### config.mk
export PLATFORM = ihp-sg13g2
export DESIGN_NAME = symbol_seq_gen
export DESIGN_NICKNAME = d
export VERILOG_FILES = /design/src/rtl/seq_pkg.sv /design/src/rtl/seq_dn_counter.sv /design/src/rtl/symbol_seq_gen.sv
export SDC_FILE = /design/constraint.sdc
export NUM_CORES = 1
export LEC_CHECK = 0
export BUFFER_PORTS_ARGS = -buffer_cell sg13g2_buf_4
export CORE_MARGIN = 20
export CORE_UTILIZATION = 55
export CTS_CLUSTER_SIZE = 4
export DETAILED_ROUTE_END_ITERATION = 8
export GPL_TIMING_DRIVEN = 0
export PLACE_DENSITY_LB_ADDON = 0.1
export SKIP_LAST_GASP = 1
export SYNTH_ARGS = -nofsm -noshare
export SYNTH_HDL_FRONTEND = slang
export SYNTH_SLANG_ARGS = --single-unit
export TNS_END_PERCENT = 20
### constraint.sdc
create_clock -name clk -period 4 [get_ports clk]
set_clock_uncertainty 0.05 [all_clocks]
set_input_delay 0.4 -clock clk [delete_from_list [all_inputs] [get_ports clk]]
set_output_delay 0.4 -clock clk [all_outputs]
set_load 0.02 [all_outputs]
### src/rtl/seq_pkg.sv
// Shared definitions for the 2-bit symbol sequence generator and its detector partner.
package seq_pkg;
  localparam int SEQ_SYM_W = 2;

  typedef logic [1:0] state_t;
  localparam state_t ST_IDLE = 2'd0;
  localparam state_t ST_SEND = 2'd1;
  localparam state_t ST_GAP  = 2'd2;
  localparam state_t ST_FIN  = 2'd3;
endpackage

### src/rtl/seq_dn_counter.sv
// Loadable down-counter that saturates at zero and flags the zero state.
module seq_dn_counter #(
  parameter int W = 8
) (
  input  logic         clk,
  input  logic         reset,
  input  logic         load_i,
  input  logic [W-1:0] load_val_i,
  input  logic         dec_i,
  output logic [W-1:0] cnt_o,
  output logic         zero_o
);
  logic [W-1:0] cnt_q;

  always_ff @(posedge clk or posedge reset) begin
    if (reset) begin
      cnt_q <= '0;
    end else if (load_i) begin
      cnt_q <= load_val_i;
    end else if (dec_i && (cnt_q != '0)) begin
      cnt_q <= cnt_q - W'(1);
    end
  end

  assign cnt_o  = cnt_q;
  assign zero_o = (cnt_q == '0);
endmodule

### src/rtl/symbol_seq_gen.sv
// Emits a captured PAT_LEN-symbol pattern a programmable number of times, with optional
// filler symbols between copies, over a valid/ready stream.
module symbol_seq_gen
  import seq_pkg::*;
#(
  parameter int SYM_W   = SEQ_SYM_W,
  parameter int PAT_LEN = 4,
  parameter int CNT_W   = 8,
  parameter int GAP_W   = 4
) (
  input  logic                     clk,
  input  logic                     reset,
  input  logic                     start,
  input  logic [SYM_W*PAT_LEN-1:0] pattern,
  input  logic [CNT_W-1:0]         repeat_cnt,
  input  logic [GAP_W-1:0]         gap_len,
  input  logic [SYM_W-1:0]         gap_sym,
  output logic [SYM_W-1:0]         num_out,
  output logic                     num_valid,
  input  logic                     num_ready,
  output logic                     expect_hit,
  output logic                     busy,
  output logic                     done
);
  localparam int IDX_W = (PAT_LEN > 1) ? $clog2(PAT_LEN) : 1;
  localparam logic [IDX_W-1:0] IDX_LAST = IDX_W'(PAT_LEN - 1);

  state_t                   state_q, state_d;
  logic [IDX_W-1:0]         idx_q, idx_d;
  logic [SYM_W*PAT_LEN-1:0] pat_q, pat_d;
  logic [GAP_W-1:0]         gap_len_q, gap_len_d;
  logic [SYM_W-1:0]         gap_sym_q, gap_sym_d;
  logic [SYM_W-1:0]         num_out_q, num_out_d;
  logic                     num_valid_q, busy_q, done_q;

  logic [CNT_W-1:0] reps_cnt;
  logic [GAP_W-1:0] gcnt_cnt;
  logic             reps_zero, gcnt_zero;
  logic             reps_load, reps_dec, gcnt_load, gcnt_dec;
  logic             reps_final, gcnt_final;

  // A zero count is treated as final too, so a corrupted counter can never trap the FSM.
  assign reps_final = reps_zero || (reps_cnt == CNT_W'(1));
  assign gcnt_final = gcnt_zero || (gcnt_cnt == GAP_W'(1));

  assign expect_hit = (state_q == ST_SEND) && (idx_q == IDX_LAST) && num_ready;
  assign reps_load  = (state_q == ST_IDLE) && start;
  assign reps_dec   = expect_hit;
  assign gcnt_load  = expect_hit && !reps_final && (gap_len_q != '0);
  assign gcnt_dec   = (state_q == ST_GAP) && num_ready;

  seq_dn_counter #(.W(CNT_W)) u_reps (
    .clk        (clk),
    .reset      (reset),
    .load_i     (reps_load),
    .load_val_i (repeat_cnt),
    .dec_i      (reps_dec),
    .cnt_o      (reps_cnt),
    .zero_o     (reps_zero)
  );

  seq_dn_counter #(.W(GAP_W)) u_gcnt (
    .clk        (clk),
    .reset      (reset),
    .load_i     (gcnt_load),
    .load_val_i (gap_len_q),
    .dec_i      (gcnt_dec),
    .cnt_o      (gcnt_cnt),
    .zero_o     (gcnt_zero)
  );

  always_comb begin
    state_d   = state_q;
    idx_d     = idx_q;
    pat_d     = pat_q;
    gap_len_d = gap_len_q;
    gap_sym_d = gap_sym_q;
    unique case (state_q)
      ST_IDLE: begin
        if (start) begin
          pat_d     = pattern;
          gap_len_d = gap_len;
          gap_sym_d = gap_sym;
          idx_d     = '0;
          state_d   = (repeat_cnt != '0) ? ST_SEND : ST_FIN;
        end
      end
      ST_SEND: begin
        if (num_ready) begin
          if (idx_q == IDX_LAST) begin
            idx_d = '0;
            if (reps_final)               state_d = ST_FIN;
            else if (gap_len_q == '0)     state_d = ST_SEND;
            else                          state_d = ST_GAP;
          end else begin
            idx_d = idx_q + IDX_W'(1);
          end
        end
      end
      ST_GAP: begin
        if (num_ready && gcnt_final) begin
          idx_d   = '0;
          state_d = ST_SEND;
        end
      end
      default: state_d = ST_IDLE;
    endcase

    // Outputs are computed from next state so they are registered without a bubble.
    num_out_d = '0;
    if (state_d == ST_SEND)     num_out_d = pat_d[idx_d*SYM_W +: SYM_W];
    else if (state_d == ST_GAP) num_out_d = gap_sym_d;
  end

  always_ff @(posedge clk or posedge reset) begin
    if (reset) begin
      state_q     <= ST_IDLE;
      idx_q       <= '0;
      pat_q       <= '0;
      gap_len_q   <= '0;
      gap_sym_q   <= '0;
      num_out_q   <= '0;
      num_valid_q <= 1'b0;
      busy_q      <= 1'b0;
      done_q      <= 1'b0;
    end else begin
      state_q     <= state_d;
      idx_q       <= idx_d;
      pat_q       <= pat_d;
      gap_len_q   <= gap_len_d;
      gap_sym_q   <= gap_sym_d;
      num_out_q   <= num_out_d;
      num_valid_q <= (state_d == ST_SEND) || (state_d == ST_GAP);
      busy_q      <= (state_d != ST_IDLE);
      done_q      <= (state_d == ST_FIN);
    end
  end

  assign num_out   = num_out_q;
  assign num_valid = num_valid_q;
  assign busy      = busy_q;
  assign done      = done_q;
endmodule

==> summary.txt, run 1 <==
Clocking
  • Max Buffers Root-to-Sink: 2
  • Clk Latency, worst-skew pair: 0.22 ns
  • H-tree depth: 3
  • Post-CTS Setup Inserts: 0
  • Clk root buf: buf_4
  • Cts bufs inserted: 9
  • Clk slew on worst S/H paths: 0.04 ns
  • Hold Buf Count CTS: 0
  • Cells resized by post-CTS repair: 0
  • Sink Count: 35
  • TritonCTS clock tree: built

Synthesis
  • Portion of netlist area occupied by mux cells: 0.1106
  • Sequential area share after synthesis: 0.5125
  • Combinational family with the most area after synthesis: simple AND/OR/NAND/NOR gates
  • Yosys warnings: 1
  • Simple-gate share of the synthesized area: 0.1931
  • Synth Instances: 189
  • Mean post-synth cell area: 17.70 um2
  • Number of synthesized register bits: 35
  • Library cells used by synthesis: 33
  • Synthesized area: 0.003346 mm2
  • Complex-gate fraction of the synthesized area: 0.08406
  • Syn nets: 215
  • XOR/XNOR Fraction of Synth Area: 0.03037

Setup path
  • Crit path kind: flip-flop to flip-flop
  • Most used cell, CP: buf_1
  • CP max FO: 8
  • Setup crit end kind: flip-flop
  • Critical Path RT: 4.06 ns
  • CP Cell Sequence: buf_8 -> buf_1 -> nor2_2 -> buf_2 -> buf_1 -> buf_2 -> buf_1 -> mux2_1
  • CP max stage delay: 0.22 ns
  • Worst Path Arrival: 1.76 ns
  • Worst path slowest cell: buf_1
  • Critical Path Source Type: flip-flop

Global route
  • Global route total overflow: 0
  • Initial antenna violation count: 0
  • Total track usage: 0.06119
  • Vias in the first global route: 1454
  • Largest net degree at the start of global routing: 9
  • First-pass GRT wire length: 9.187 mm

Status
  • Status: finished clean

Timing
  • Final setup fails: 0
  • Final Max Tran Viols: 0
  • Slew HR: 0.8845
  • Min Tclk post-route: 1.700 ns
  • Setup tns final: 0 ns
  • Hold WS: 0.2513 ns
  • Max Clk Rate: 588.1 MHz
  • Max-fanout violation count: 0
  • RSZ-0062 raised after global routing: no
  • Final Hold Vio Count: 0
  • Tcrit/Tclk final: 0.4251
  • Worst Tran Pin Value: 0.2896 ns

Placement
  • Final GP Congestion: 0.5178
  • HPWL after detailed placement: 4.577 mm
  • I/O Buffers: 31

Final layout
  • Commonest non-fill, non-tap cell in the layout: buf_4
  • Antenna diodes: 0
  • Layout Nets: 267
  • Area Overhead vs Synth: 20.34%
  • Multi-input gate area: 0.001399 mm2
  • FF/Latch Area: 0.001715 mm2
  • Most frequent cells in the layout: buf_4, dfrbpq_1, inv_1, nand2_1, o21ai_1
  • Share of layout cells above drive strength 1: 0.2131
  • FILL cells: 247

Power
  • Max IR drop VDD: 1909 uV
  • Cell leakage power: 124.8 nW
  • PwrDens: 328.0 mW/mm2

Floorplan
  • Die height: 118.0 um
  • # rows: 19
  • Initial Utilization: 0.5991
  • Core area: 0.005585 mm2
  • # IOs: 32
  • # Taps: 0
  • Die Area: 0.01392 mm2
  • Die Wd: 118.0 um

Drt
  • Initial drt markers: 73
  • DR DRC count: 0
  • Routed len/inst: 24.06 um
  • Via count: 1446
  • Drt total wl: 5.870 mm
  • Final ANT Viol Nets: 0
  • Via/cell ratio: 5.926
  • First-pass detailed-route iteration total: 4

Run
  • Max-cap violations: 0

Min path
  • Min-Delay Path Class: flip-flop to flip-flop
-- power by group --
group	total [mW]	switching (mW)	internal (mW)
Sequential	0.764	0.0684	0.696
Combinational	0.388	0.174	0.214
Clock	0.168	0.0820	0.0860
Total	1.32	0.325	0.996
-- critical path: cells and delay by family, from the launching register on --
kind / cells / cell delay (ns)
buf+inv: 6 / 0.95
flops: 1 / 0.20
mux: 1 / 0.21
simple gates: 1 / 0.17
-- state kept, by name, summed over array words and instances (netlist names), 2 cells and up --
signal,flops
gap_len_q,4
num_out,2
pat_q,8
gap_sym_q,2
u_reps.cnt_o,8
idx_q,2
state_q,2
u_gcnt.cnt_o,4
-- layer usage --
| layer | part of all wire | track usage | routed length, um | up-vias |
|---|---|---|---|---|
| Metal4 | 0.0080 | 0 | 47 | 0 |
| Metal3 | 0.42 | 0.09166 | 2442 | 14 |
| Metal2 | 0.58 | 0.1621 | 3380 | 654 |
| Metal1 | - | - | - | 778 |
| Metal5 | 0 | 0 | 0 | - |
-- worst paths after layout --
path | start | to | slack [ns] | depth (start not counted)
max in group asynchronous | reset | idx_q[0] | 3.05 | 4
min in group asynchronous | reset | pat_q[7] | 0.54 | 3
min reg2reg | gap_len_q[2] | u_gcnt.cnt_o[2] | 0.25 | 2
min | gap_len_q[2] | u_gcnt.cnt_o[2] | 0.25 | 2
max reg2reg | state_q[0] | gap_len_q[3] | 2.30 | 8
max | state_q[0] | gap_len_q[3] | 2.30 | 8
-- area by class of cell --
type                            count  area share
Buffer                              8     0.02118
Clock buffer                        9     0.03245
Clock inverter                      5    0.006760
Inverter                           27     0.03650
Multi-Input combinational cell    119      0.3475
Sequential cell                    35      0.4259
Timing Repair Buffer               41      0.1298
-- per-stage QoR --
stage | setup slack (ns) | std cells | total power [mW] | instance area [um2] | util
2_1_floorplan | 2.565 | 189 | 1.046 | 3346 | -
3_3_place_gp | 2.358 | 220 | 1.132 | 3796 | 0.6797
3_5_place_dp | 2.155 | 230 | 1.157 | 3868 | 0.6927
4_1_cts | 2.278 | 244 | 1.326 | 4026 | 0.7209
5_1_grt | 2.194 | 244 | 1.387 | 4026 | 0.7209
6_report | 2.300 | 244 | 1.321 | 4026 | 0.7209
-- cells by family after synthesis --
logic type,after synthesis
multiplexers,16
flip-flops,35
XOR/XNOR,7
buffers and inverters,35
AND/OR/NAND/NOR,67
AO/OA/AOI/OAI,29
-- synth_stat cells --
master	n	area, um2
a221oi_1	2	29.03
mux4_1	4	152.4
nand2b_2	1	14.52
nand3b_1	4	50.80
nor2_1	11	79.83
nand2_1	19	137.9
buf_8	1	23.59
or4_1	1	14.52
nor3_1	7	63.50
nor3_2	3	48.99
xnor2_1	5	72.58
nand4_1	1	10.89
buf_4	1	14.52
a21oi_1	7	63.50
dfrbpq_1	35	1715
nor2_2	1	10.89
nor4_1	3	32.66
mux2_1	12	217.7
o21ai_1	18	163.3
nand3_1	3	27.22
nand2b_1	3	27.22
xor2_1	2	29.03
buf_2	2	18.14
buf_1	4	29.03
and2_1	3	27.22
or2_1	1	9.072
inv_1	27	147.0
nand2_2	1	10.89
and3_1	1	12.70
a21o_1	2	25.40
nor4_2	2	43.55
nor2b_1	1	9.072
and4_1	1	14.52
Note: power is estimated with default switching activity, not from simulation.
==> inputs of run 2 (changes only) <==
--- a/config.mk
+++ b/config.mk
@@ -6,8 +6,9 @@
 export NUM_CORES = 1
 export LEC_CHECK = 0
 export BUFFER_PORTS_ARGS = -buffer_cell sg13g2_buf_4
+export CORE_ASPECT_RATIO = 0.6
 export CORE_MARGIN = 20
-export CORE_UTILIZATION = 55
+export CORE_UTILIZATION = 51
 export CTS_CLUSTER_SIZE = 4
 export DETAILED_ROUTE_END_ITERATION = 8
 export GPL_TIMING_DRIVEN = 0
==> constraint.sdc (replaced) <==
create_clock -name clk -period 1.5 [get_ports clk]
set_clock_uncertainty 0.05 [all_clocks]
set_input_delay 0.15 -clock clk [delete_from_list [all_inputs] [get_ports clk]]
set_output_delay 0.15 -clock clk [all_outputs]
set_load 0.02 [all_outputs]
==> summary.txt, run 2 (synthesized netlist as in run 1, its figures left out) <==
Status
  • Status: finished clean

Clocking
  • Sink Count: 35
  • Clk slew on worst S/H paths: 0.04 ns
  • Hold Buf Count CTS: 0
  • Clk Latency, worst-skew pair: 0.23 ns
  • H-tree depth: 3
  • TritonCTS clock tree: built
  • Max Buffers Root-to-Sink: 2
  • Clk root buf: buf_4
  • Cts bufs inserted: 9

Global route
  • Global route total overflow: 0
  • Vias in the first global route: 1581
  • Total track usage: 0.06416
  • Largest net degree at the start of global routing: 9
  • First-pass GRT wire length: 10.37 mm
  • Initial antenna violation count: 0

Timing
  • Max-fanout violation count: 0
  • Slew HR: 0.8787
  • Min Tclk post-route: 1.411 ns
  • RSZ-0062 raised after global routing: yes
  • Max Clk Rate: 708.6 MHz
  • Final Max Tran Viols: 0
  • Worst Tran Pin Value: 0.3041 ns
  • PnR worst setup slack: 0.08883 ns
  • Final Hold Vio Count: 0
  • Final setup fails: 0
  • Tcrit/Tclk final: 0.9408

Final layout
  • Most frequent cells in the layout: buf_4, dfrbpq_1, inv_1, nand2_1, o21ai_1
  • Layout Nets: 273
  • Design area: 0.004091 mm2
  • Area Overhead vs Synth: 22.29%
  • Share of layout cells above drive strength 1: 0.2240
  • Core Util, Final: 0.6928
  • Antenna diodes: 0
  • Post-Layout Cell Count: 250
  • Commonest non-fill, non-tap cell in the layout: buf_4

Floorplan
  • # rows: 15
  • Die Area: 0.01485 mm2
  • Initial Utilization: 0.5665
  • Die Wd: 144.6 um
  • # IOs: 32
  • # Taps: 0
  • Die height: 102.7 um
  • Core area: 0.005906 mm2

Drt
  • DR DRC count: 0
  • First-pass detailed-route iteration total: 4
  • Routed len/inst: 26.16 um
  • Via/cell ratio: 6.120
  • Drt total wl: 6.541 mm
  • Final ANT Viol Nets: 0
  • Wl on Metal2: 3.321 mm
  • Initial drt markers: 95
  • Metal3 wire length: 2.823 mm
  • Via count: 1530
  • Routed wl Metal4: 372 um

Power
  • PwrDens: 887.1 mW/mm2
  • Cell leakage power: 140.5 nW
  • Max IR drop VDD: 7431 uV

Setup path
  • Critical Path RT: 1.54 ns
  • CP Cell Sequence: nand3b_1 -> nor4_2 -> or4_1 -> buf_8 -> mux4_1 -> mux2_1 -> o21ai_1
  • Setup crit end kind: flip-flop
  • CP max FO: 7
  • CP max stage delay: 0.22 ns
  • Worst path slowest cell: dfrbpq_2
  • Critical Path Source Type: flip-flop
  • Worst Path Arrival: 1.46 ns
  • Crit path kind: flip-flop to flip-flop

Placement
  • I/O Buffers: 31
  • Placed cells: 230
  • Final GP Congestion: 0.5027
  • Dpl ws: -0.2016 ns
  • HPWL after detailed placement: 5.113 mm
  • Area after DPL: 0.003868 mm2

Min path
  • Min-Delay Path Class: input pin to flip-flop

Run
  • Max-cap violations: 0
-- run 2: cell count changes in the layout (fill, tap and decap cells not counted) --
| cell | delta |
|---|---|
| dfrbpq_1 | -1 |
| buf_2 | +2 |
| buf_1 | +3 |
| dfrbpq_2 | +1 |
| buf_8 | +1 |
-- run 2: layout make-up --
type                    instances  area [um2]
plain buffers                   8       94.35
fillers                       277        1814
multi-input cells             119        1399
flip-flops and latches         35        1716
clock buffers                   9       130.6
repair buffers                 47       577.0
clock inverters                 5       27.22
inverters                      27       147.0
-- run 2: path summary, 6_finish.rpt --
| check | end | slack [ns] | depth (start not counted) | startpoint |
|---|---|---|---|---|
| max in group asynchronous | u_reps.cnt_o[7] | 0.81 | 4 | reset |
| max | num_out[1] | 0.09 | 7 | state_q[1] |
| min | pat_q[3] | 0.03 | 3 | pattern[3] |
| max reg2reg | num_out[1] | 0.09 | 7 | state_q[1] |
| min reg2reg | pat_q[3] | 0.25 | 2 | pat_q[3] |
| min in group asynchronous | u_gcnt.cnt_o[1] | 0.29 | 3 | reset |
-- run 2: repair_timing --
action,in CTS,in global routing
cloned,0,0
pin swaps,1,4
setup buffers,1,5
gates resized for setup,3,3
endpoints found under the setup margin,16,1
-- run 2: routing by layer --
metal,share of wire,vias up,track usage
Metal1,-,783,-
Metal4,0.057,4,0.002193
Metal2,0.51,683,0.1679
Metal5,0.0035,-,0
Metal3,0.43,60,0.09639
-- run 2: stage by stage --
stage	power (mW)	setup TNS [ns]	hold slack (ns)
floorplan	2.788	0	0.1956
global placement	3.039	0	0.2413
detailed placement	3.127	-2.069	0.2459
CTS	3.597	0	0.02351
global route	3.828	-0.01407	0.01099
finish	3.629	0	0.03286
-- run 2: where the power goes --
group / internal [mW] / total [mW] / switching [mW]
clock network: 0.229 / 0.454 / 0.224
logic: 0.612 / 1.12 / 0.511
registers: 1.86 / 2.05 / 0.196
-- run 2: worst max-delay path: cells and delay by family (launching register included) --
family | cells | cell delay [ns]
compound gates | 1 | 0.10
buf+inv | 1 | 0.09
mux | 2 | 0.35
simple gates | 3 | 0.47
flops | 1 | 0.22
==> inputs of run 3 (changes only) <==
--- a/config.mk
+++ b/config.mk
@@ -8,7 +8,8 @@
 export BUFFER_PORTS_ARGS = -buffer_cell sg13g2_buf_4
 export CORE_ASPECT_RATIO = 0.6
 export CORE_MARGIN = 20
-export CORE_UTILIZATION = 51
+export CORE_UTILIZATION = 52
+export CTS_BUF_LIST = sg13g2_buf_8
 export CTS_CLUSTER_SIZE = 4
 export DETAILED_ROUTE_END_ITERATION = 8
 export GPL_TIMING_DRIVEN = 0
==> constraint.sdc (replaced) <==
create_clock -name clk -period 1.5 [get_ports clk]
set_clock_uncertainty 0.05 [all_clocks]
set_input_delay 0 -clock clk [delete_from_list [all_inputs] [get_ports clk]]
set_output_delay 0 -clock clk [all_outputs]
set_load 0.02 [all_outputs]
==> summary.txt, run 3 (synthesized netlist as in run 1, its figures left out) <==
Status
  • Status: finished clean

Setup path
  • Setup crit end kind: flip-flop
  • Critical Path Source Type: flip-flop
  • Critical Path RT: 1.49 ns
  • CP Cell Sequence: nand3b_1 -> nor4_2 -> or4_1 -> buf_4 -> mux4_1 -> mux2_1 -> o21ai_1
  • Reg2Reg Setup Slack: 0.03 ns
  • WP buf/inv: 1
  • CP max stage delay: 0.24 ns
  • Worst Path Arrival: 1.46 ns
  • Top Family by Delay on Critical Path: simple AND/OR/NAND/NOR gates
  • CP max FO: 7
  • R2r startpoint: state_q[1]
  • Worst path slowest cell: dfrbpq_1
  • Crit path kind: flip-flop to flip-flop
  • Crit. Startpoint: state_q[1]

Final layout
  • Area Overhead vs Synth: 33.46%
  • Multi-input gate area: 0.001399 mm2
  • Antenna diodes: 0
  • FILL cells: 230
  • Core Util, Final: 0.7631
  • Layout Nets: 289
  • Design area: 0.004465 mm2
  • FF/Latch Area: 0.001715 mm2
  • Commonest non-fill, non-tap cell in the layout: dfrbpq_1
  • Most frequent cells in the layout: dfrbpq_1, inv_1, buf_4, dlygate4sd3_1, nand2_1
  • Share of layout cells above drive strength 1: 0.2105
  • Post-Layout Cell Count: 266

Timing
  • Tcrit/Tclk final: 0.9809
  • PnR worst setup slack: 0.02865 ns
  • Min Tclk post-route: 1.471 ns
  • Setup tns final: 0 ns
  • Slew HR: 0.8854
  • RSZ-0062 raised after global routing: yes
  • Max-fanout violation count: 0
  • Final Max Tran Viols: 0
  • Max Clk Rate: 679.6 MHz
  • Worst Tran Pin Value: 0.2874 ns
  • Hold WS: 0.02219 ns
  • Final setup fails: 0
  • Final Hold Vio Count: 0

Drt
  • Via/cell ratio: 5.996
  • Drt total wl: 6.771 mm
  • Routed len/inst: 25.45 um
  • First-pass detailed-route iteration total: 4
  • Initial drt markers: 81
  • Via count: 1595
  • Final ANT Viol Nets: 0
  • DR DRC count: 0

Global route
  • Largest net degree at the start of global routing: 9
  • First-pass GRT wire length: 10.89 mm
  • Global route total overflow: 0
  • Vias in the first global route: 1627
  • Initial antenna violation count: 0
  • Total track usage: 0.06674

Placement
  • Placed cells: 230
  • Final GP Congestion: 0.5089
  • Area after DPL: 0.003868 mm2
  • HPWL after detailed placement: 5.019 mm
  • I/O Buffers: 31
  • Dpl ws: -0.2163 ns

Power
  • Pint: 2.917 mW
  • Cell leakage power: 126.6 nW
  • P_sw: 0.9628 mW
  • Logic pwr share: 0.290
  • Sequential power share: 0.529
  • Total power: 3.880 mW
  • Max IR drop VDD: 15440 uV
  • PwrDens: 868.9 mW/mm2
  • Power share of the clock group: 0.181
  • Sw frac: 0.2482

Clocking
  • Clk root buf: buf_8
  • Cts bufs inserted: 9
  • Max Buffers Root-to-Sink: 2
  • Clk slew on worst S/H paths: 0.03 ns
  • Clk Latency, worst-skew pair: 0.16 ns
  • TritonCTS clock tree: built
  • Sink Count: 35
  • H-tree depth: 3

Floorplan
  • Die Area: 0.01466 mm2
  • Die Wd: 143.6 um
  • # rows: 15
  • Initial Utilization: 0.5718
  • Core area: 0.005851 mm2
  • Die height: 102.1 um
  • # IOs: 32
  • # Taps: 0

Run
  • Max-cap violations: 0

Min path
  • Hold Startpoint: gap_sym[0]
  • Min-Delay Path Class: input pin to flip-flop
[run 3: what timing repair did]
| item | 4_1_cts | 5_1_grt |
|---|---|---|
| resized for setup | 3 | 1 |
| hold endpoints to repair | 21 | 0 |
| setup buffers | 1 | 0 |
| pin swaps | 1 | 0 |
| setup endpoints to repair | 16 | 8 |
| hold buffers | 21 | 0 |
[run 3: worst paths after layout]
| check | endpoint | cells after the start |
|---|---|---|
| max | num_out[1] | 7 |
| min | gap_sym_q[0] | 2 |
| max reg2reg | num_out[1] | 7 |
| min reg2reg | u_gcnt.cnt_o[2] | 2 |
| max in group asynchronous | pat_q[7] | 4 |
| min in group asynchronous | u_gcnt.cnt_o[0] | 3 |
[run 3: layer usage]
layer	track usage	vias up	part of all wire	routed length, um
Metal1	-	819	-	-
Metal3	0.1048	36	0.44	2956
Metal2	0.1685	740	0.54	3653
Metal4	0	0	0.024	160
Metal5	0	-	0	0
[run 3: final cells by class]
cell class | instances | share of cell area
sequential | 35 | 0.3840
multi-input combinational | 119 | 0.3133
timing repair buffer | 63 | 0.1971
clock buffer | 9 | 0.04754
inverter | 27 | 0.03291
buffer | 8 | 0.01910
clock inverter | 5 | 0.006095
[run 3: worst register-to-register path, stage by stage (launching register included)]
cell	delay, ns
dfrbpq_1	0.24
nand3b_1	0.18
nor4_2	0.16
or4_1	0.15
buf_4	0.11
mux4_1	0.23
mux2_1	0.14
o21ai_1	0.08
[run 3: power groups by stage]
stage / logic [mW] / clock network [mW] / registers [mW]
after floorplan: 0.757 / 0 / 2.03
final: 1.13 / 0.702 / 2.05
after detailed placement: 1.07 / 0 / 2.06
after global routing: 1.23 / 0.747 / 2.08
after CTS: 1.12 / 0.712 / 2.05
after global placement: 1.00 / 0 / 2.04
